--- config.mk ---
export PLATFORM = asap7
export DESIGN_NAME = alu_rs_flat
export DESIGN_NICKNAME = d
export VERILOG_FILES = /design/src/rtl/alu_rs_if.sv /design/src/rtl/alu_rs.sv /design/src/flat_wrapper.sv
export SDC_FILE = /design/constraint.sdc
export NUM_CORES = 1
export LEC_CHECK = 0
export BUFFER_PORTS_ARGS = -buffer_cell BUFx2_ASAP7_75t_R
export CAP_MARGIN = 10
export CORE_UTILIZATION = 30
export CORNER = WC
export DETAILED_ROUTE_END_ITERATION = 10
export PLACE_DENSITY = 0.45
export REMOVE_ABC_BUFFERS = 1
export SLEW_MARGIN = 20
export SYNTH_ARGS = -nofsm -noshare
export SYNTH_HDL_FRONTEND = slang
export SYNTH_SLANG_ARGS = --single-unit
--- constraint.sdc ---
# times in ps, capacitances in fF
create_clock -name clk -period 600 [get_ports clk]
set_input_delay 60 -clock clk [delete_from_list [all_inputs] [get_ports clk]]
set_output_delay 60 -clock clk [all_outputs]
set_load 1 [all_outputs]
--- src/rtl/alu_rs_if.sv ---
// alu_rs_if -- bundle of the ALU reservation-station buses.
//   dispatch : dis_valid/dis_ready handshake plus decoded op, pc, imm,
//              rob slot, destination tag and both source operands
//   cdb      : common-data-bus result broadcast (valid, rob tag, data)
//   flush    : redirect, kills every held entry
//   issue    : alu_i_valid strobe plus the issued instruction fields
// master = the pipeline side that dispatches/broadcasts, slave = the station.
interface alu_rs_if;
  logic        dis_valid;
  logic        dis_ready;
  logic [4:0]  dis_opcode;
  logic [2:0]  dis_funct3;
  logic        dis_funct7;
  logic [31:0] dis_pc;
  logic [31:0] dis_imm;
  logic [2:0]  dis_rob_idx;
  logic [6:0]  dis_rd;
  logic        dis_rs1_rdy;
  logic [2:0]  dis_rs1_tag;
  logic [31:0] dis_rs1_data;
  logic        dis_rs2_rdy;
  logic [2:0]  dis_rs2_tag;
  logic [31:0] dis_rs2_data;

  logic        cdb_valid;
  logic [2:0]  cdb_rob_idx;
  logic [31:0] cdb_data;

  logic        flush;

  logic        alu_i_valid;
  logic [4:0]  alu_opcode;
  logic [2:0]  alu_funct3;
  logic        alu_funct7;
  logic [31:0] alu_pc;
  logic [31:0] alu_imm;
  logic [31:0] alu_rs1_data;
  logic [31:0] alu_rs2_data;
  logic [2:0]  alu_i_rob_idx;
  logic [6:0]  alu_i_rd;

  modport master (
    output dis_valid, dis_opcode, dis_funct3, dis_funct7, dis_pc, dis_imm,
           dis_rob_idx, dis_rd, dis_rs1_rdy, dis_rs1_tag, dis_rs1_data,
           dis_rs2_rdy, dis_rs2_tag, dis_rs2_data,
           cdb_valid, cdb_rob_idx, cdb_data, flush,
    input  dis_ready, alu_i_valid, alu_opcode, alu_funct3, alu_funct7, alu_pc,
           alu_imm, alu_rs1_data, alu_rs2_data, alu_i_rob_idx, alu_i_rd
  );

  modport slave (
    input  dis_valid, dis_opcode, dis_funct3, dis_funct7, dis_pc, dis_imm,
           dis_rob_idx, dis_rd, dis_rs1_rdy, dis_rs1_tag, dis_rs1_data,
           dis_rs2_rdy, dis_rs2_tag, dis_rs2_data,
           cdb_valid, cdb_rob_idx, cdb_data, flush,
    output dis_ready, alu_i_valid, alu_opcode, alu_funct3, alu_funct7, alu_pc,
           alu_imm, alu_rs1_data, alu_rs2_data, alu_i_rob_idx, alu_i_rd
  );
endinterface

--- src/rtl/alu_rs.sv ---
// alu_rs -- out-of-order reservation station for ALU-class instructions.
// Holds up to DEPTH instructions waiting for operands, wakes sources from
// the CDB, and issues the oldest ready entry each cycle to a non-stalling ALU.
// Ports:
//   clk   : rising-edge clock
//   rst_n : asynchronous active-low reset (clears valid, ready flags, age)
//   bus   : alu_rs_if.slave (dispatch, cdb, flush, issue)
module alu_rs #(
  parameter int DEPTH = 4
) (
  input  logic     clk,
  input  logic     rst_n,
  alu_rs_if.slave  bus
);
  localparam int IW = (DEPTH > 1) ? $clog2(DEPTH) : 1;

  // control state
  logic [DEPTH-1:0] valid;
  logic [DEPTH-1:0] rs1_rdy;
  logic [DEPTH-1:0] rs2_rdy;
  // older[i][j] = 1 means entry j is older than entry i
  logic [DEPTH-1:0] older [DEPTH];

  // payload state (not reset; always qualified by valid/rdy)
  logic [4:0]  opcode   [DEPTH];
  logic [2:0]  funct3   [DEPTH];
  logic        funct7   [DEPTH];
  logic [31:0] pc       [DEPTH];
  logic [31:0] imm      [DEPTH];
  logic [2:0]  rob_idx  [DEPTH];
  logic [6:0]  rd       [DEPTH];
  logic [2:0]  rs1_tag  [DEPTH];
  logic [2:0]  rs2_tag  [DEPTH];
  logic [31:0] rs1_data [DEPTH];
  logic [31:0] rs2_data [DEPTH];

  logic [DEPTH-1:0] elig, sel, wake1, wake2;
  logic [IW-1:0]    free_idx;
  logic             full, alloc;
  logic             rs1_hit, rs2_hit, rs1_rdy_in, rs2_rdy_in;
  logic [31:0]      rs1_data_in, rs2_data_in;

  assign full  = &valid;
  assign alloc = bus.dis_valid && !full && !bus.flush;
  assign elig  = valid & rs1_rdy & rs2_rdy;

  // A source arriving on the CDB in the dispatch cycle is captured directly.
  assign rs1_hit     = bus.cdb_valid && !bus.dis_rs1_rdy && (bus.dis_rs1_tag == bus.cdb_rob_idx);
  assign rs2_hit     = bus.cdb_valid && !bus.dis_rs2_rdy && (bus.dis_rs2_tag == bus.cdb_rob_idx);
  assign rs1_rdy_in  = bus.dis_rs1_rdy | rs1_hit;
  assign rs2_rdy_in  = bus.dis_rs2_rdy | rs2_hit;
  assign rs1_data_in = rs1_hit ? bus.cdb_data : bus.dis_rs1_data;
  assign rs2_data_in = rs2_hit ? bus.cdb_data : bus.dis_rs2_data;

  always_comb begin
    for (int i = 0; i < DEPTH; i++) begin
      wake1[i] = bus.cdb_valid && valid[i] && !rs1_rdy[i] && (rs1_tag[i] == bus.cdb_rob_idx);
      wake2[i] = bus.cdb_valid && valid[i] && !rs2_rdy[i] && (rs2_tag[i] == bus.cdb_rob_idx);
    end
  end

  // Oldest eligible: no other eligible entry is older than it.
  always_comb begin
    sel = '0;
    if (!bus.flush) begin
      for (int i = 0; i < DEPTH; i++) begin
        sel[i] = elig[i] && ((older[i] & elig) == '0);
      end
    end
  end

  // Lowest-index free slot (scan downward so the lowest wins).
  always_comb begin
    free_idx = '0;
    for (int i = DEPTH - 1; i >= 0; i--) begin
      if (!valid[i]) free_idx = IW'(i);
    end
  end

  // Issue mux; sel is one-hot or zero, so idle outputs are all zero.
  always_comb begin
    bus.alu_opcode    = '0;
    bus.alu_funct3    = '0;
    bus.alu_funct7    = 1'b0;
    bus.alu_pc        = '0;
    bus.alu_imm       = '0;
    bus.alu_rs1_data  = '0;
    bus.alu_rs2_data  = '0;
    bus.alu_i_rob_idx = '0;
    bus.alu_i_rd      = '0;
    for (int i = 0; i < DEPTH; i++) begin
      if (sel[i]) begin
        bus.alu_opcode    = opcode[i];
        bus.alu_funct3    = funct3[i];
        bus.alu_funct7    = funct7[i];
        bus.alu_pc        = pc[i];
        bus.alu_imm       = imm[i];
        bus.alu_rs1_data  = rs1_data[i];
        bus.alu_rs2_data  = rs2_data[i];
        bus.alu_i_rob_idx = rob_idx[i];
        bus.alu_i_rd      = rd[i];
      end
    end
  end

  assign bus.alu_i_valid = |sel;
  assign bus.dis_ready   = !full;

  always_ff @(posedge clk or negedge rst_n) begin
    if (!rst_n) begin
      valid   <= '0;
      rs1_rdy <= '0;
      rs2_rdy <= '0;
      for (int i = 0; i < DEPTH; i++) older[i] <= '0;
    end else if (bus.flush) begin
      valid <= '0;
      for (int i = 0; i < DEPTH; i++) older[i] <= '0;
    end else begin
      for (int i = 0; i < DEPTH; i++) begin
        if (sel[i])   valid[i]   <= 1'b0;
        if (wake1[i]) rs1_rdy[i] <= 1'b1;
        if (wake2[i]) rs2_rdy[i] <= 1'b1;
      end
      if (alloc) begin
        valid[free_idx]   <= 1'b1;
        rs1_rdy[free_idx] <= rs1_rdy_in;
        rs2_rdy[free_idx] <= rs2_rdy_in;
        // New entry is younger than every survivor; its column is cleared so
        // stale bits from a previous occupant of this slot cannot linger.
        older[free_idx] <= valid & ~sel;
        for (int i = 0; i < DEPTH; i++) older[i][free_idx] <= 1'b0;
      end
    end
  end

  always_ff @(posedge clk) begin
    for (int i = 0; i < DEPTH; i++) begin
      if (wake1[i]) rs1_data[i] <= bus.cdb_data;
      if (wake2[i]) rs2_data[i] <= bus.cdb_data;
    end
    if (alloc) begin
      opcode[free_idx]   <= bus.dis_opcode;
      funct3[free_idx]   <= bus.dis_funct3;
      funct7[free_idx]   <= bus.dis_funct7;
      pc[free_idx]       <= bus.dis_pc;
      imm[free_idx]      <= bus.dis_imm;
      rob_idx[free_idx]  <= bus.dis_rob_idx;
      rd[free_idx]       <= bus.dis_rd;
      rs1_tag[free_idx]  <= bus.dis_rs1_tag;
      rs2_tag[free_idx]  <= bus.dis_rs2_tag;
      rs1_data[free_idx] <= rs1_data_in;
      rs2_data[free_idx] <= rs2_data_in;
    end
  end
endmodule

--- src/flat_wrapper.sv ---
// flat-port wrapper written by rule: the top's interface ports become plain ports
module alu_rs_flat 
#(
  parameter int DEPTH = 4
)
  (clk, rst_n, bus_dis_valid, bus_dis_opcode, bus_dis_funct3, bus_dis_funct7, bus_dis_pc, bus_dis_imm, bus_dis_rob_idx, bus_dis_rd, bus_dis_rs1_rdy, bus_dis_rs1_tag, bus_dis_rs1_data, bus_dis_rs2_rdy, bus_dis_rs2_tag, bus_dis_rs2_data, bus_cdb_valid, bus_cdb_rob_idx, bus_cdb_data, bus_flush, bus_dis_ready, bus_alu_i_valid, bus_alu_opcode, bus_alu_funct3, bus_alu_funct7, bus_alu_pc, bus_alu_imm, bus_alu_rs1_data, bus_alu_rs2_data, bus_alu_i_rob_idx, bus_alu_i_rd);
  alu_rs_if bus_i ();
  input  logic clk;
  input  logic rst_n;
  input wire logic [$bits(bus_i.dis_valid)-1:0] bus_dis_valid;
  input wire logic [$bits(bus_i.dis_opcode)-1:0] bus_dis_opcode;
  input wire logic [$bits(bus_i.dis_funct3)-1:0] bus_dis_funct3;
  input wire logic [$bits(bus_i.dis_funct7)-1:0] bus_dis_funct7;
  input wire logic [$bits(bus_i.dis_pc)-1:0] bus_dis_pc;
  input wire logic [$bits(bus_i.dis_imm)-1:0] bus_dis_imm;
  input wire logic [$bits(bus_i.dis_rob_idx)-1:0] bus_dis_rob_idx;
  input wire logic [$bits(bus_i.dis_rd)-1:0] bus_dis_rd;
  input wire logic [$bits(bus_i.dis_rs1_rdy)-1:0] bus_dis_rs1_rdy;
  input wire logic [$bits(bus_i.dis_rs1_tag)-1:0] bus_dis_rs1_tag;
  input wire logic [$bits(bus_i.dis_rs1_data)-1:0] bus_dis_rs1_data;
  input wire logic [$bits(bus_i.dis_rs2_rdy)-1:0] bus_dis_rs2_rdy;
  input wire logic [$bits(bus_i.dis_rs2_tag)-1:0] bus_dis_rs2_tag;
  input wire logic [$bits(bus_i.dis_rs2_data)-1:0] bus_dis_rs2_data;
  input wire logic [$bits(bus_i.cdb_valid)-1:0] bus_cdb_valid;
  input wire logic [$bits(bus_i.cdb_rob_idx)-1:0] bus_cdb_rob_idx;
  input wire logic [$bits(bus_i.cdb_data)-1:0] bus_cdb_data;
  input wire logic [$bits(bus_i.flush)-1:0] bus_flush;
  output wire logic [$bits(bus_i.dis_ready)-1:0] bus_dis_ready;
  output wire logic [$bits(bus_i.alu_i_valid)-1:0] bus_alu_i_valid;
  output wire logic [$bits(bus_i.alu_opcode)-1:0] bus_alu_opcode;
  output wire logic [$bits(bus_i.alu_funct3)-1:0] bus_alu_funct3;
  output wire logic [$bits(bus_i.alu_funct7)-1:0] bus_alu_funct7;
  output wire logic [$bits(bus_i.alu_pc)-1:0] bus_alu_pc;
  output wire logic [$bits(bus_i.alu_imm)-1:0] bus_alu_imm;
  output wire logic [$bits(bus_i.alu_rs1_data)-1:0] bus_alu_rs1_data;
  output wire logic [$bits(bus_i.alu_rs2_data)-1:0] bus_alu_rs2_data;
  output wire logic [$bits(bus_i.alu_i_rob_idx)-1:0] bus_alu_i_rob_idx;
  output wire logic [$bits(bus_i.alu_i_rd)-1:0] bus_alu_i_rd;
  assign bus_i.dis_valid = bus_dis_valid;
  assign bus_i.dis_opcode = bus_dis_opcode;
  assign bus_i.dis_funct3 = bus_dis_funct3;
  assign bus_i.dis_funct7 = bus_dis_funct7;
  assign bus_i.dis_pc = bus_dis_pc;
  assign bus_i.dis_imm = bus_dis_imm;
  assign bus_i.dis_rob_idx = bus_dis_rob_idx;
  assign bus_i.dis_rd = bus_dis_rd;
  assign bus_i.dis_rs1_rdy = bus_dis_rs1_rdy;
  assign bus_i.dis_rs1_tag = bus_dis_rs1_tag;
  assign bus_i.dis_rs1_data = bus_dis_rs1_data;
  assign bus_i.dis_rs2_rdy = bus_dis_rs2_rdy;
  assign bus_i.dis_rs2_tag = bus_dis_rs2_tag;
  assign bus_i.dis_rs2_data = bus_dis_rs2_data;
  assign bus_i.cdb_valid = bus_cdb_valid;
  assign bus_i.cdb_rob_idx = bus_cdb_rob_idx;
  assign bus_i.cdb_data = bus_cdb_data;
  assign bus_i.flush = bus_flush;
  assign bus_dis_ready = bus_i.dis_ready;
  assign bus_alu_i_valid = bus_i.alu_i_valid;
  assign bus_alu_opcode = bus_i.alu_opcode;
  assign bus_alu_funct3 = bus_i.alu_funct3;
  assign bus_alu_funct7 = bus_i.alu_funct7;
  assign bus_alu_pc = bus_i.alu_pc;
  assign bus_alu_imm = bus_i.alu_imm;
  assign bus_alu_rs1_data = bus_i.alu_rs1_data;
  assign bus_alu_rs2_data = bus_i.alu_rs2_data;
  assign bus_alu_i_rob_idx = bus_i.alu_i_rob_idx;
  assign bus_alu_i_rd = bus_i.alu_i_rd;
  alu_rs #(.DEPTH(DEPTH)) u_core (.clk(clk), .rst_n(rst_n), .bus(bus_i));
endmodule
---- Word level (Yosys, flattened, before mapping) ----
Memories as Yosys holds them, arrays and structs flattened.
Index checks and enable logic that the tools add are counted.
operators by class
  eq/ne operators ......................... 10
  shift-type cells ........................ 0
  $add $sub $neg .......................... 0
  multipliers ............................. 0
  multiplexer cells ....................... 98
  magnitude comparators ................... 4
  divide/modulo/power cells ............... 0
  bitwise gates (word level) .............. 17
  reduce and logical (&&, ||, !) cells .... 51
operators with widths
  cell                  count
  $mux W32              18
  $mux W1               47
  $and A4 B4 Y4         11
  $logic_and A1 B1 Y1   32
  $mux W16              2
  $eq A3 B3 Y1          10
  $mux W7               4
  $mux W3               8
  $mux W4               6
  $mux W5               4
  $bwmux W16            1
  $logic_not A4 Y1      4
  $logic_not A1 Y1      12
  $bwmux W4             2
  $demux W4 S2          1
  $mux W2               4
  $not A4 Y4            2
  $or A4 B4 Y4          1
  $reduce_and A4 Y1     1
  $reduce_or A4 Y1      1
  $ge A3 B3 Y1 const B  1
  $lt A2 B3 Y1 const B  1
  $lt A3 B1 Y1 const B  1
  $not A2 Y3            1
  other kinds (4)       5
word-level totals
  flip-flop bits (word level) ............. 28
  bits in latches ......................... 0
  bits in read-only memories .............. 0
  RAM bits ................................ 612
  memories ................................ 11
memory list
  memory           words  width  read ports  clocked after Yosys merged registers in  write ports  RTL line      source
  u_core.imm       4      32     4           0                                        1            alu_rs.sv:29  logic [31:0] imm [DEPTH];
  u_core.pc        4      32     4           0                                        1            alu_rs.sv:28  logic [31:0] pc [DEPTH];
  u_core.rs1_data  4      32     4           0                                        5            alu_rs.sv:34  logic [31:0] rs1_data [DEPTH];
  u_core.rs2_data  4      32     4           0                                        5            alu_rs.sv:35  logic [31:0] rs2_data [DEPTH];
  u_core.rd        4      7      4           0                                        1            alu_rs.sv:31  logic [6:0] rd [DEPTH];
  u_core.opcode    4      5      4           0                                        1            alu_rs.sv:25  logic [4:0] opcode [DEPTH];
  5 more memories  -      -      -           -                                        -            -

---- Longest topological paths before layout ----
Gate-level depths: netlist (run 1).
  word-level depth ........................ 13
  depth in mapped cells ................... 10
  depth with buffers taken out ............ 5

---- Worst setup path after synthesis (run 1) ----
Ideal clock, no wire load.
  path type ............................... reg2out
  start point ............................. register u_core.valid[3]
  end point ............................... output bus_alu_funct3[2]
  slack ................................... 79.1 ps
  arrival time ............................ 460.9 ps
  stages on the path, launching flop included .. 7
  buffers on the path ..................... 1
  path through ............................ DFFASRHQNx1 OR3x1 OR3x1 OR3x2 OA211x2 BUFx2 AO222x2
between the ends
  cells in the longest elaborated chain, start to end .. 10
ends and longest elaborated chain
  what                              RTL line            source
  start: declaration                alu_rs.sv:18        logic [DEPTH-1:0] valid;
  start signal: assignment          alu_rs.sv:111       valid <= '0;
  start signal: assignment          alu_rs.sv:116       valid <= '0;
  start signal: indexed assignment  alu_rs.sv:120       if (sel[i]) valid[i] <= 1'b0;
  $and A4 B4 Y4 * (2 in series)     alu_rs.sv:45        assign elig = valid & rs1_rdy & rs2_rdy;
  $and A4 B4 Y4                     alu_rs.sv:67        sel[i] = elig[i] && ((older[i] & elig) == '0);
  $logic_not A4 Y1                  alu_rs.sv:67
  $logic_and A1 B1 Y1               alu_rs.sv:67
  $mux W4 *                         alu_rs.sv:65        if (!bus.flush) begin
  $mux W3 (3 in series)             alu_rs.sv:92        if (sel[i]) begin
  $mux W3 *                         alu_rs.sv:92
  end: declaration                  flat_wrapper.sv:31  output wire logic [$bits(bus_i.alu_funct3)-1:0] bus_alu_funct3;
Every way passes the cells marked *; elsewhere a longest branch is shown, timed or not.

---- Final worst setup path (run 1) ----
  start point ............................. register u_core.valid[2]
  end point ............................... output bus_alu_rs1_data[20]
between the ends
  cells in the longest elaborated chain, start to end .. 10
ends and longest elaborated chain
  what                           RTL line            source
  $and A4 B4 Y4 * (2 in series)  alu_rs.sv:45
  $and A4 B4 Y4                  alu_rs.sv:67
  $logic_not A4 Y1               alu_rs.sv:67
  $logic_and A1 B1 Y1            alu_rs.sv:67
  $mux W4 *                      alu_rs.sv:65
  $mux W32 (3 in series)         alu_rs.sv:92
  $mux W32 *                     alu_rs.sv:92
  end: declaration               flat_wrapper.sv:35  output wire logic [$bits(bus_i.alu_rs1_data)-1:0] bus_alu_rs1_data;
Marks and branches as above.

==> Flow_metrics.wiki, run 1 <==
{| class="wikitable"
! Metric !! Value
|-
| Kind of start point of the critical path || flip-flop
|-
| Number of stages on the worst setup path || 8
|-
| Die area || 0.00157 mm²
|-
| Final period demand of the worst path || 728 ps
|-
| CP startpoint || u_core.valid[2]$_DFF_PN0_
|-
| Worst IR drop on VDD || 2.75 mV
|-
| Cell Count, Final, Fillers Out || 4197
|-
| Highest-count cells in the layout ignoring fill and taps || BUFx2_ASAP7_75t_R, DFFHQNx1_ASAP7_75t_R, AO21x1_ASAP7_75t_R
|-
| Total clock buffers created by CTS || 42
|-
| Data required time of the critical path || 540 ps
|-
| Layout cell share with drive strength beyond 1 || 48.2%
|-
| Hold violation count in the final report || 0
|-
| Flip-flop and latch count after synthesis || 640
|-
| Placed cell count || 3541
|-
| Detailed-router iteration count before antenna repair || 4
|-
| Total detailed-routing wirelength || 14100 µm
|-
| RSZ-0062 raised after global routing || true
|-
| Effective utilization at floorplan || 30.3%
|-
| Die X-Extent || 39.6 µm
|-
| Pin count of the biggest net entering global routing || 52
|-
| Predominant post-synthesis flop cell || DFFHQNx1_ASAP7_75t_R
|-
| CTS tree || done
|-
| Part of the total power dissipated in sequential elements || 49.6%
|-
| Result of the run || finished, violations left
|-
| Area delta synth->final || 23.6%
|-
| Gr ovfl total || 0
|-
| H-tree lvl count || 2
|-
| Sw frac || 25.2%
|-
| Clk_skew || 15.9 ps
|-
| Antenna diode count || 0
|-
| Total leakage power || 7170 nW
|-
| Ports placed on the boundary || 344
|-
| Cell Area, Synth || 424 µm²
|-
| Buffering stage count on the worst path with inverters included || 4
|-
| Maximum net fanout on the critical path || 8
|-
| Portion of the post-synthesis area used by sequential elements || 44.6%
|-
| CORE AREA || 0.00140 mm²
|-
| Highest Clock Rate || 1.37 GHz
|-
| Gate family responsible for the most delay along the worst path || simple AND/OR/NAND/NOR gates
|-
| R2r setup slk || -26 ps
|-
| Detail Route Antenna Nets || 0
|-
| Share of flip-flops with an asynchronous set or reset after synthesis || 4.38%
|-
| Number of max-capacitance violations reported || 0
|-
| Combinational power share || 20.5%
|-
| Worst setup margin || -128 ps
|-
| Count of mapped cells out of synthesis || 2938
|-
| Number of cells on the worst reg-to-reg path || 8
|-
| Sequential cell area || 189 µm²
|-
| Synth cell types || 38
|-
| Synthesis Warnings || 1
|-
| Commonest non-fill, non-tap cell in the layout || BUFx2_ASAP7_75t_R
|-
| Failing checks || negative setup slack
|-
| Vias per std cell || 8.27
|-
| Detailed-route DRC error count || 0
|-
| Cell internal pwr || 2.19 mW
|-
| Fill cell total of the finished layout || 6469
|-
| Clock Pin Slew Worst Setup and Hold Paths || 25 ps
|-
| Largest stage delay, worst path || 117 ps
|-
| Layout Nets || 4014
|-
| Final weighted congestion of routability-driven global placement || 0.553
|-
| DRC violation total after the first TritonRoute iteration || 843
|-
| Wire length per cell || 3.37 µm
|-
| End of the worst register-to-register path || u_core.rob_idx[1][1]$_DFFE_PP_
|-
| Final HPWL DP || 8710 µm
|-
| Number of core rows || 138
|-
| Number of global-route vias before repair || 31700
|-
| PortBufs || 343
|-
| End point of the critical path || bus_alu_rs1_data[20]
|-
| Final setup vio count || 154
|-
| CTS sink cnt || 640
|-
| Latest clock arrival within the worst-skew pair || 144 ps
|-
| Cell-by-cell trace of the critical path || OR4x1, OR4x1, BUFx6f, NOR2x2, BUFx6f, BUFx4f, AOI221x1, BUFx3
|-
| Dpl ws || 5.15 ps
|-
| Worst-path cell with the longest stage delay || DFFASRHQNx1_ASAP7_75t_R
|-
| Setup TNS || -16122 ps
|-
| End-of-flow core utilization || 37.4%
|-
| Reg2reg start || u_core.valid[0]$_DFF_PN0_
|-
| Max-slew headroom || 32.3%
|-
| Nature of the critical path endpoint || primary output
|-
| Syn_area_per_cell || 0.144 µm²
|-
| Wire length of the first global-routing pass || 20100 µm
|-
| Height of the chip || 39.6 µm
|-
| Area of the multi-input gates || 201 µm²
|-
| Class of the tightest hold or removal check || primary input to flip-flop
|-
| Data arrival time of the critical path || 668 ps
|-
| Hold Slack || 9.65 ps
|-
| Power per cell area || 5610 mW/mm²
|-
| Total global routing track utilization || 10.4%
|-
| Switch Pwr || 0.739 mW
|-
| Final Cycle Share || 121%
|-
| Root buffer cell || BUFx8_ASAP7_75t_R
|-
| Crit path kind || flip-flop to primary output
|-
| Worst-margin pin slew || 217 ps
|-
| Count of pins over their slew limit || 0
|-
| Clock network fraction of design power || 29.9%
|-
| Vias after detailed routing || 34700
|-
| Buffer levels on the longest clock path || 3
|}
## sequential cells by signal (all words and copies together), names as in the netlist, 16 cells and up
signal / cells
u_core.opcode: 20
u_core.older: 16
u_core.imm: 128
u_core.rs2_data: 128
u_core.pc: 128
u_core.rs1_data: 128
u_core.rd: 28
## worst reg2reg max path, delay by kind of cell (launching register included)
| family | cells | stage delay [ps] |
|---|---|---|
| flops | 1 | 102 |
| simple gates | 2 | 183 |
| buf+inv | 5 | 287 |
| compound gates | 1 | 40 |
## cell usage after synthesis, types with 7 or more instances
library cell,n,area share [%]
AND5x1_ASAP7_75t_R,8,0.22
BUFx2_ASAP7_75t_R,249,4.3
AO21x1_ASAP7_75t_R,298,6.2
OA21x2_ASAP7_75t_R,87,2.1
DFFHQNx1_ASAP7_75t_R,612,42
AO222x2_ASAP7_75t_R,265,11
INVx1_ASAP7_75t_R,295,3.0
AOI221x1_ASAP7_75t_R,134,6.5
OR4x1_ASAP7_75t_R,7,0.17
BUFx3_ASAP7_75t_R,22,0.45
AND2x2_ASAP7_75t_R,144,3.0
AOI21x1_ASAP7_75t_R,21,0.58
OR3x1_ASAP7_75t_R,141,2.9
DFFASRHQNx1_ASAP7_75t_R,28,2.5
OA211x2_ASAP7_75t_R,138,3.8
NAND2x1_ASAP7_75t_R,89,1.8
NOR2x1_ASAP7_75t_R,280,5.8
XOR2x2_ASAP7_75t_R,24,0.91
AND3x1_ASAP7_75t_R,43,0.89
## worst min path at each step
stage / startpoint / end / slack [ps] / depth (start not counted)
after floorplan: rst_n / u_core.older[0]$_DFFE_PN0P_ / 32 / 0
after global placement: u_core.older[6]$_DFFE_PN0P_ / u_core.older[6]$_DFFE_PN0P_ / 89 / 1
after detailed placement: u_core.older[6]$_DFFE_PN0P_ / u_core.older[6]$_DFFE_PN0P_ / 88 / 1
after CTS: bus_dis_imm[6] / u_core.imm[3][6]$_DFFE_PP_ / 0.03 / 4
after global routing: bus_dis_imm[13] / u_core.imm[3][13]$_DFFE_PP_ / 0.2 / 4
final: bus_dis_imm[13] / u_core.imm[3][13]$_DFFE_PP_ / 10 / 4
## cell families (layout without fill, tap and decap cells)
group           after synthesis  in the layout  share of synthesized area (%)
simple gates                727            727                           15.4
compound gates              966            967                           30.8
xor+xnor                     30             30                           1.14
other cells                   1             28                         0.0103
flops                       640            640                           44.6
buf+inv                     574           1459                           8.04
## layout make-up
| cell class | instances | area share [%] |
|---|---|---|
| clock inverters | 9 | 0.212 |
| inverters | 295 | 2.46 |
| well taps | 346 | 1.93 |
| clock buffers | 67 | 3.41 |
| repair buffers | 1088 | 17.3 |
| multi-input cells | 1724 | 38.4 |
| tie cells | 28 | 0.234 |
| flip-flops and latches | 640 | 36.1 |
## per-layer routing
metal	GRT usage (%)	up-vias	wire length, µm
M7	0	-	0
M2	23.9	19500	5400
M1	-	12400	-
M3	21.3	2389	6770
M5	2.16	4	421
M4	3.45	328	1560
M6	0	0	1
## power by group through the flow
stage,clock [mW],sequential (mW),combinational (mW)
after floorplan,0,1.47,0.419
after global placement,0,1.48,0.509
after detailed placement,0,1.49,0.514
after CTS,0.886,1.46,0.598
after global routing,0.918,1.47,0.631
final,0.877,1.46,0.603
## per-stage QoR
stage	instance area, µm²	power [mW]
final	524	2.94
after global routing	524	3.02
after CTS	521	2.94
after detailed placement	456	2.00
after global placement	456	1.99
after floorplan	404	1.89
## timing repair
action | in CTS | in global routing
pin swaps | 67 | 34
cloned | 6 | 1
endpoints found under the setup margin | 148 | 201
hold endpoints to repair | 654 | 4
hold buffers | 534 | 4
resized for setup | 163 | 33
setup buffers | 21 | 14
Power figures use the tool's default switching activity.
==> inputs of run 2 (changes only) <==
--- a/config.mk
+++ b/config.mk
@@ -9,10 +9,11 @@
 export CAP_MARGIN = 10
 export CORE_UTILIZATION = 30
 export CORNER = WC
+export CTS_CLUSTER_DIAMETER = 30
 export DETAILED_ROUTE_END_ITERATION = 10
 export PLACE_DENSITY = 0.45
 export REMOVE_ABC_BUFFERS = 1
-export SLEW_MARGIN = 20
+export SKIP_CTS_REPAIR_TIMING = 1
 export SYNTH_ARGS = -nofsm -noshare
 export SYNTH_HDL_FRONTEND = slang
 export SYNTH_SLANG_ARGS = --single-unit
==> Flow_metrics.wiki, run 2 (synthesis gave the netlist of run 1 again) <==
{| class="wikitable"
! Metric !! Value
|-
| CP startpoint || u_core.valid[3]$_DFF_PN0_
|-
| Worst-margin pin slew || 220 ps
|-
| Number of cells on the worst reg-to-reg path || 9
|-
| Final Cycle Share || 119%
|-
| Area post-placement || 456 µm²
|-
| Maximum net fanout on the critical path || 30
|-
| Buffer levels on the longest clock path || 3
|-
| R2r setup slk || 5 ps
|-
| Number of core rows || 138
|-
| Total clock buffers created by CTS || 42
|-
| Total global routing track utilization || 10.0%
|-
| Hold-critical path endpoint || u_core.imm[3][6]$_DFFE_PP_
|-
| Combinational power share || 20.3%
|-
| Highest Clock Rate || 1.40 GHz
|-
| Cell internal pwr || 2.18 mW
|-
| Final period demand of the worst path || 717 ps
|-
| Commonest non-fill, non-tap cell in the layout || BUFx2_ASAP7_75t_R
|-
| Final HPWL DP || 8710 µm
|-
| Die area || 0.00157 mm²
|-
| H-tree lvl count || 2
|-
| Root buffer cell || BUFx8_ASAP7_75t_R
|-
| Kind of start point of the critical path || flip-flop
|-
| Worst IR drop on VDD || 2.58 mV
|-
| Wire length of the first global-routing pass || 19100 µm
|-
| DRC violation total after the first TritonRoute iteration || 955
|-
| Detailed-router iteration count before antenna repair || 4
|-
| Area of the multi-input gates || 201 µm²
|-
| Fill cell total of the finished layout || 6439
|-
| Detail Route Antenna Nets || 0
|-
| Vias per std cell || 8.29
|-
| Antenna diode count || 0
|-
| Count of pins over their slew limit || 0
|-
| Class of the tightest hold or removal check || primary input to flip-flop
|-
| CTS sink cnt || 640
|-
| Sw frac || 25.1%
|-
| Detailed-route DRC error count || 0
|-
| CTS tree || done
|-
| Wire length per cell || 3.40 µm
|-
| RSZ-0062 raised after global routing || true
|-
| Area delta synth->final || 23.2%
|-
| Layout Nets || 3970
|-
| Post-route cell area || 522 µm²
|-
| Total detailed-routing wirelength || 14100 µm
|-
| Data required time of the critical path || 540 ps
|-
| Result of the run || finished, violations left
|-
| Height of the chip || 39.6 µm
|-
| Vias after detailed routing || 34400
|-
| Clk_skew || 15.3 ps
|-
| Hold violation count in the final report || 0
|-
| Clock Pin Slew Worst Setup and Hold Paths || 24 ps
|-
| Layout cell share with drive strength beyond 1 || 47.6%
|-
| Max-slew headroom || 31.4%
|-
| Part of the total power dissipated in sequential elements || 49.8%
|-
| Nature of the critical path endpoint || primary output
|-
| Number of global-route vias before repair || 28600
|-
| Effective utilization at floorplan || 30.3%
|-
| Final weighted congestion of routability-driven global placement || 0.553
|-
| Final setup vio count || 148
|-
| Latest clock arrival within the worst-skew pair || 143 ps
|-
| Ports placed on the boundary || 344
|-
| Startpoint of the lowest-slack hold path || bus_dis_imm[6]
|-
| Reg2reg start || u_core.valid[2]$_DFF_PN0_
|-
| Worst setup margin || -117 ps
|-
| Highest-count cells in the layout ignoring fill and taps || BUFx2_ASAP7_75t_R, DFFHQNx1_ASAP7_75t_R, AO21x1_ASAP7_75t_R
|-
| Switch Pwr || 0.736 mW
|-
| End of the worst register-to-register path || u_core.pc[3][15]$_DFFE_PP_
|-
| Pin count of the biggest net entering global routing || 52
|-
| Data arrival time of the critical path || 657 ps
|-
| CORE AREA || 0.00140 mm²
|-
| Sequential cell area || 189 µm²
|-
| Gr ovfl total || 0
|-
| Die X-Extent || 39.6 µm
|-
| Number of max-capacitance violations reported || 0
|-
| Total leakage power || 7190 nW
|-
| Crit path kind || flip-flop to primary output
|-
| Power per cell area || 5610 mW/mm²
|-
| End-of-flow core utilization || 37.3%
|-
| PortBufs || 343
|-
| Failing checks || negative setup slack
|-
| Worst Hold Path Cells || 4
|-
| Clock network fraction of design power || 30.0%
|}
==> run 2: worst max path at each step <==
| stage | depth (start not counted) | to | slack [ps] |
|---|---|---|---|
| 2_1_floorplan | 5 | u_core.rs1_rdy[1]$_DFFE_PN0N_ | -1368 |
| 3_3_place_gp | 8 | bus_alu_rs1_data[1] | 11 |
| 3_5_place_dp | 8 | bus_alu_rs1_data[1] | 5 |
| 4_1_cts | 8 | bus_alu_rs1_data[1] | -157 |
| 5_1_grt | 11 | bus_alu_i_rd[4] | -149 |
| 6_report | 10 | bus_alu_rs1_data[20] | -117 |
==> run 2: worst max-delay path, stage by stage, from the launching register on <==
cell and delay, ps:
DFFASRHQNx1_ASAP7_75t_R 90, OR3x1_ASAP7_75t_R 47, BUFx3_ASAP7_75t_R 36, OAI22x1_ASAP7_75t_R 17, OR4x1_ASAP7_75t_R 71, BUFx6f_ASAP7_75t_R 39
BUFx6f_ASAP7_75t_R 28, BUFx12f_ASAP7_75t_R 30, OA211x2_ASAP7_75t_R 60, AOI221x1_ASAP7_75t_R 48, BUFx3_ASAP7_75t_R 44
==> run 2: per-layer routing <==
layer  up-vias  GRT usage (%)  share of wire (%)  wire, µm
M7           -              0              0.021         3
M6           2              0                  0         0
M5           4           2.22                2.9       408
M4         330           3.92                 11      1600
M3        2489           20.0                 48      6730
M2       19200           22.7                 38      5370
M1       12400              -                  -         -
==> run 2: power groups by stage <==
stage | Clock, mW | Combinational [mW] | Sequential (mW)
global placement | 0 | 0.509 | 1.48
finish | 0.877 | 0.593 | 1.46
floorplan | 0 | 0.419 | 1.47
global route | 0.918 | 0.621 | 1.47
CTS | 0.886 | 0.517 | 1.46
detailed placement | 0 | 0.514 | 1.49
==> run 2: area by class of cell <==
cell class	instances	share of cell area [%]
Timing Repair Buffer	1045	17.0
Inverter	295	2.47
Clock inverter	9	0.212
Sequential cell	640	36.2
Clock buffer	67	3.43
Tap cell	346	1.93
Tie cell	28	0.235
Multi-Input combinational cell	1723	38.5
==> run 2: stage by stage <==
step	hold slack, ps	power (mW)	setup TNS, ps	instances	setup WS (ps)
6_report	11.4	2.93	-15218	4153	-117
5_1_grt	0.159	3.01	-20053	4153	-149
4_1_cts	-61.5	2.86	-19725	3617	-157
3_5_place_dp	88.4	2.00	0	3541	5.15
3_3_place_gp	88.6	1.99	0	3541	10.5
2_1_floorplan	31.8	1.89	-373579	2686	-1368
==> inputs of run 3 (changes only) <==
--- a/config.mk
+++ b/config.mk
@@ -5,7 +5,7 @@
 export SDC_FILE = /design/constraint.sdc
 export NUM_CORES = 1
 export LEC_CHECK = 0
-export BUFFER_PORTS_ARGS = -buffer_cell BUFx2_ASAP7_75t_R
+export BUFFER_PORTS_ARGS = -buffer_cell BUFx4_ASAP7_75t_R
 export CAP_MARGIN = 10
 export CORE_UTILIZATION = 30
 export CORNER = WC
==> Flow_metrics.wiki, run 3 (synthesis gave the netlist of run 1 again) <==
{| class="wikitable"
! Metric !! Value
|-
| H-tree lvl count || 2
|-
| Fill cell total of the finished layout || 6431
|-
| Gr ovfl total || 0
|-
| Maximum net fanout on the critical path || 16
|-
| Data required time of the critical path || 540 ps
|-
| Number of global-route vias before repair || 28400
|-
| Combinational power share || 20.2%
|-
| Count of pins over their slew limit || 0
|-
| Die area || 0.00157 mm²
|-
| Power per cell area || 5580 mW/mm²
|-
| Latest clock arrival within the worst-skew pair || 144 ps
|-
| Height of the chip || 39.6 µm
|-
| Crit path kind || flip-flop to primary output
|-
| Number of cells on the worst reg-to-reg path || 7
|-
| Die X-Extent || 39.6 µm
|-
| Total clock buffers created by CTS || 42
|-
| Highest-count cells in the layout ignoring fill and taps || DFFHQNx1_ASAP7_75t_R, BUFx2_ASAP7_75t_R, AO21x1_ASAP7_75t_R
|-
| RSZ-0062 raised after global routing || true
|-
| Total detailed-routing wirelength || 13800 µm
|-
| Setup TNS || -16037 ps
|-
| Worst IR drop on VDD || 3.11 mV
|-
| Result of the run || finished, violations left
|-
| Final period demand of the worst path || 731 ps
|-
| CORE AREA || 0.00140 mm²
|-
| Worst setup margin || -131 ps
|-
| Layout cell share with drive strength beyond 1 || 45.9%
|-
| DRC violation total after the first TritonRoute iteration || 927
|-
| Post-route cell area || 521 µm²
|-
| Highest Clock Rate || 1.37 GHz
|-
| Pin count of the biggest net entering global routing || 49
|-
| Nature of the critical path endpoint || primary output
|-
| Wire length per cell || 3.43 µm
|-
| Clk_skew || 15.3 ps
|-
| Detailed-router iteration count before antenna repair || 4
|-
| Part of the total power dissipated in sequential elements || 50.1%
|-
| Hold violation count in the final report || 0
|-
| Area post-placement || 466 µm²
|-
| Class of the tightest hold or removal check || primary input to async pin
|-
| Worst-margin pin slew || 230 ps
|-
| R2r setup slk || 19 ps
|-
| Cell Count, Final, Fillers Out || 4032
|-
| Placed cell count || 3536
|-
| Cell internal pwr || 2.17 mW
|-
| Total leakage power || 7280 nW
|-
| Max-slew headroom || 28.1%
|-
| Commonest non-fill, non-tap cell in the layout || DFFHQNx1_ASAP7_75t_R
|-
| Vias per std cell || 8.33
|-
| Dpl ws || -4.89 ps
|-
| Kind of start point of the critical path || flip-flop
|-
| Detailed-route DRC error count || 0
|-
| Routed length on M2 || 5490 µm
|-
| Ports placed on the boundary || 344
|-
| Vias after detailed routing || 33600
|-
| Sw frac || 25.1%
|-
| Final setup vio count || 148
|-
| Failing checks || negative setup slack
|-
| Wire length of the first global-routing pass || 19000 µm
|-
| Clock Pin Slew Worst Setup and Hold Paths || 23 ps
|-
| Number of max-capacitance violations reported || 0
|-
| Data arrival time of the critical path || 671 ps
|-
| Total global routing track utilization || 9.98%
|-
| Final weighted congestion of routability-driven global placement || 0.560
|-
| CTS sink cnt || 640
|-
| Clock network fraction of design power || 29.7%
|-
| Final Cycle Share || 122%
|-
| Total length of routed M4 wires || 1340 µm
|-
| Buffer levels on the longest clock path || 3
|-
| Effective utilization at floorplan || 30.3%
|-
| PortBufs || 343
|-
| Antenna diode count || 0
|-
| WL M3 || 6570 µm
|-
| Root buffer cell || BUFx8_ASAP7_75t_R
|-
| Area delta synth->final || 23.0%
|-
| Layout Nets || 3847
|-
| Switch Pwr || 0.730 mW
|-
| CTS tree || done
|-
| Number of core rows || 138
|-
| Detail Route Antenna Nets || 0
|-
| Final HPWL DP || 8730 µm
|}
run 3: cell types whose count changed in the layout (fill, tap and decap cells not counted), moves of 2 or more:
cell / previous run / this run
BUFx2_ASAP7_75t_R: 812 / 457
BUFx3_ASAP7_75t_R: 127 / 27
BUFx4_ASAP7_75t_R: 0 / 285
INVx3_ASAP7_75t_R: 4 / 8
CKINVDCx5p33_ASAP7_75t_R: 0 / 2
BUFx4f_ASAP7_75t_R: 11 / 67
BUFx8_ASAP7_75t_R: 8 / 5
BUFx6f_ASAP7_75t_R: 51 / 46
BUFx10_ASAP7_75t_R: 15 / 6
BUFx5_ASAP7_75t_R: 20 / 27
run 3: per-stage QoR:
stage | power [mW] | hold slack, ps | utilization, %
2_1_floorplan | 1.89 | 31.8 | -
3_3_place_gp | 2.01 | 88.4 | 33.3
3_5_place_dp | 2.02 | 89.3 | 33.3
4_1_cts | 2.87 | -77.3 | 34.7
5_1_grt | 2.98 | -0.982 | 37.3
6_report | 2.91 | 7.41 | 37.3
run 3: cell type report:
class | instances | area, µm² | area share, %
well taps | 346 | 10.1 | 1.94
repair buffers | 922 | 87.9 | 16.9
tie cells | 28 | 1.22 | 0.235
inverters | 295 | 12.9 | 2.48
clock inverters | 12 | 1.43 | 0.274
multi-input cells | 1723 | 201 | 38.6
flip-flops and latches | 640 | 189 | 36.3
clock buffers | 66 | 17.5 | 3.36
run 3: metal layers:
metal	global-route usage (%)	vias to the layer above	part of all wire, %
M1	-	12100	-
M2	23.0	18900	40
M3	19.9	2249	48
M4	3.37	297	9.7
M5	2.41	2	3.0
M6	0	2	0
M7	0.0423	-	0.043
run 3: path summary, 6_finish.rpt:
check                                             from                          endpoint
min in group clk                      bus_cdb_data[14]  u_core.rs2_data[1][14]$_DFFE_PP_
setup / recovery             u_core.valid[3]$_DFF_PN0_                   bus_alu_imm[30]
setup reg to reg             u_core.valid[1]$_DFF_PN0_  u_core.rs2_data[2][12]$_DFFE_PP_
hold reg to reg            u_core.older[6]$_DFFE_PN0P_       u_core.older[6]$_DFFE_PN0P_
max in group asynchronous                        rst_n       u_core.older[1]$_DFFE_PN0P_
hold / removal                                   rst_n     u_core.rs1_rdy[1]$_DFFE_PN0N_
run 3: critical path, stage by stage, from the launching register on:
cell and delay (ps):
DFFASRHQNx1_ASAP7_75t_R 95, OR3x1_ASAP7_75t_R 61, OR3x1_ASAP7_75t_R 57, OR3x2_ASAP7_75t_R 70, BUFx6f_ASAP7_75t_R 41, BUFx6f_ASAP7_75t_R 48, OA211x2_ASAP7_75t_R 55, AOI221x1_ASAP7_75t_R 31
BUFx4_ASAP7_75t_R 46
run 3: power by group through the flow:
stage / Clock [mW] / Sequential, mW / Combinational (mW)
6_report: 0.864 / 1.46 / 0.586
5_1_grt: 0.903 / 1.47 / 0.614
4_1_cts: 0.874 / 1.45 / 0.538
3_5_place_dp: 0 / 1.48 / 0.534
3_3_place_gp: 0 / 1.48 / 0.529
2_1_floorplan: 0 / 1.47 / 0.419
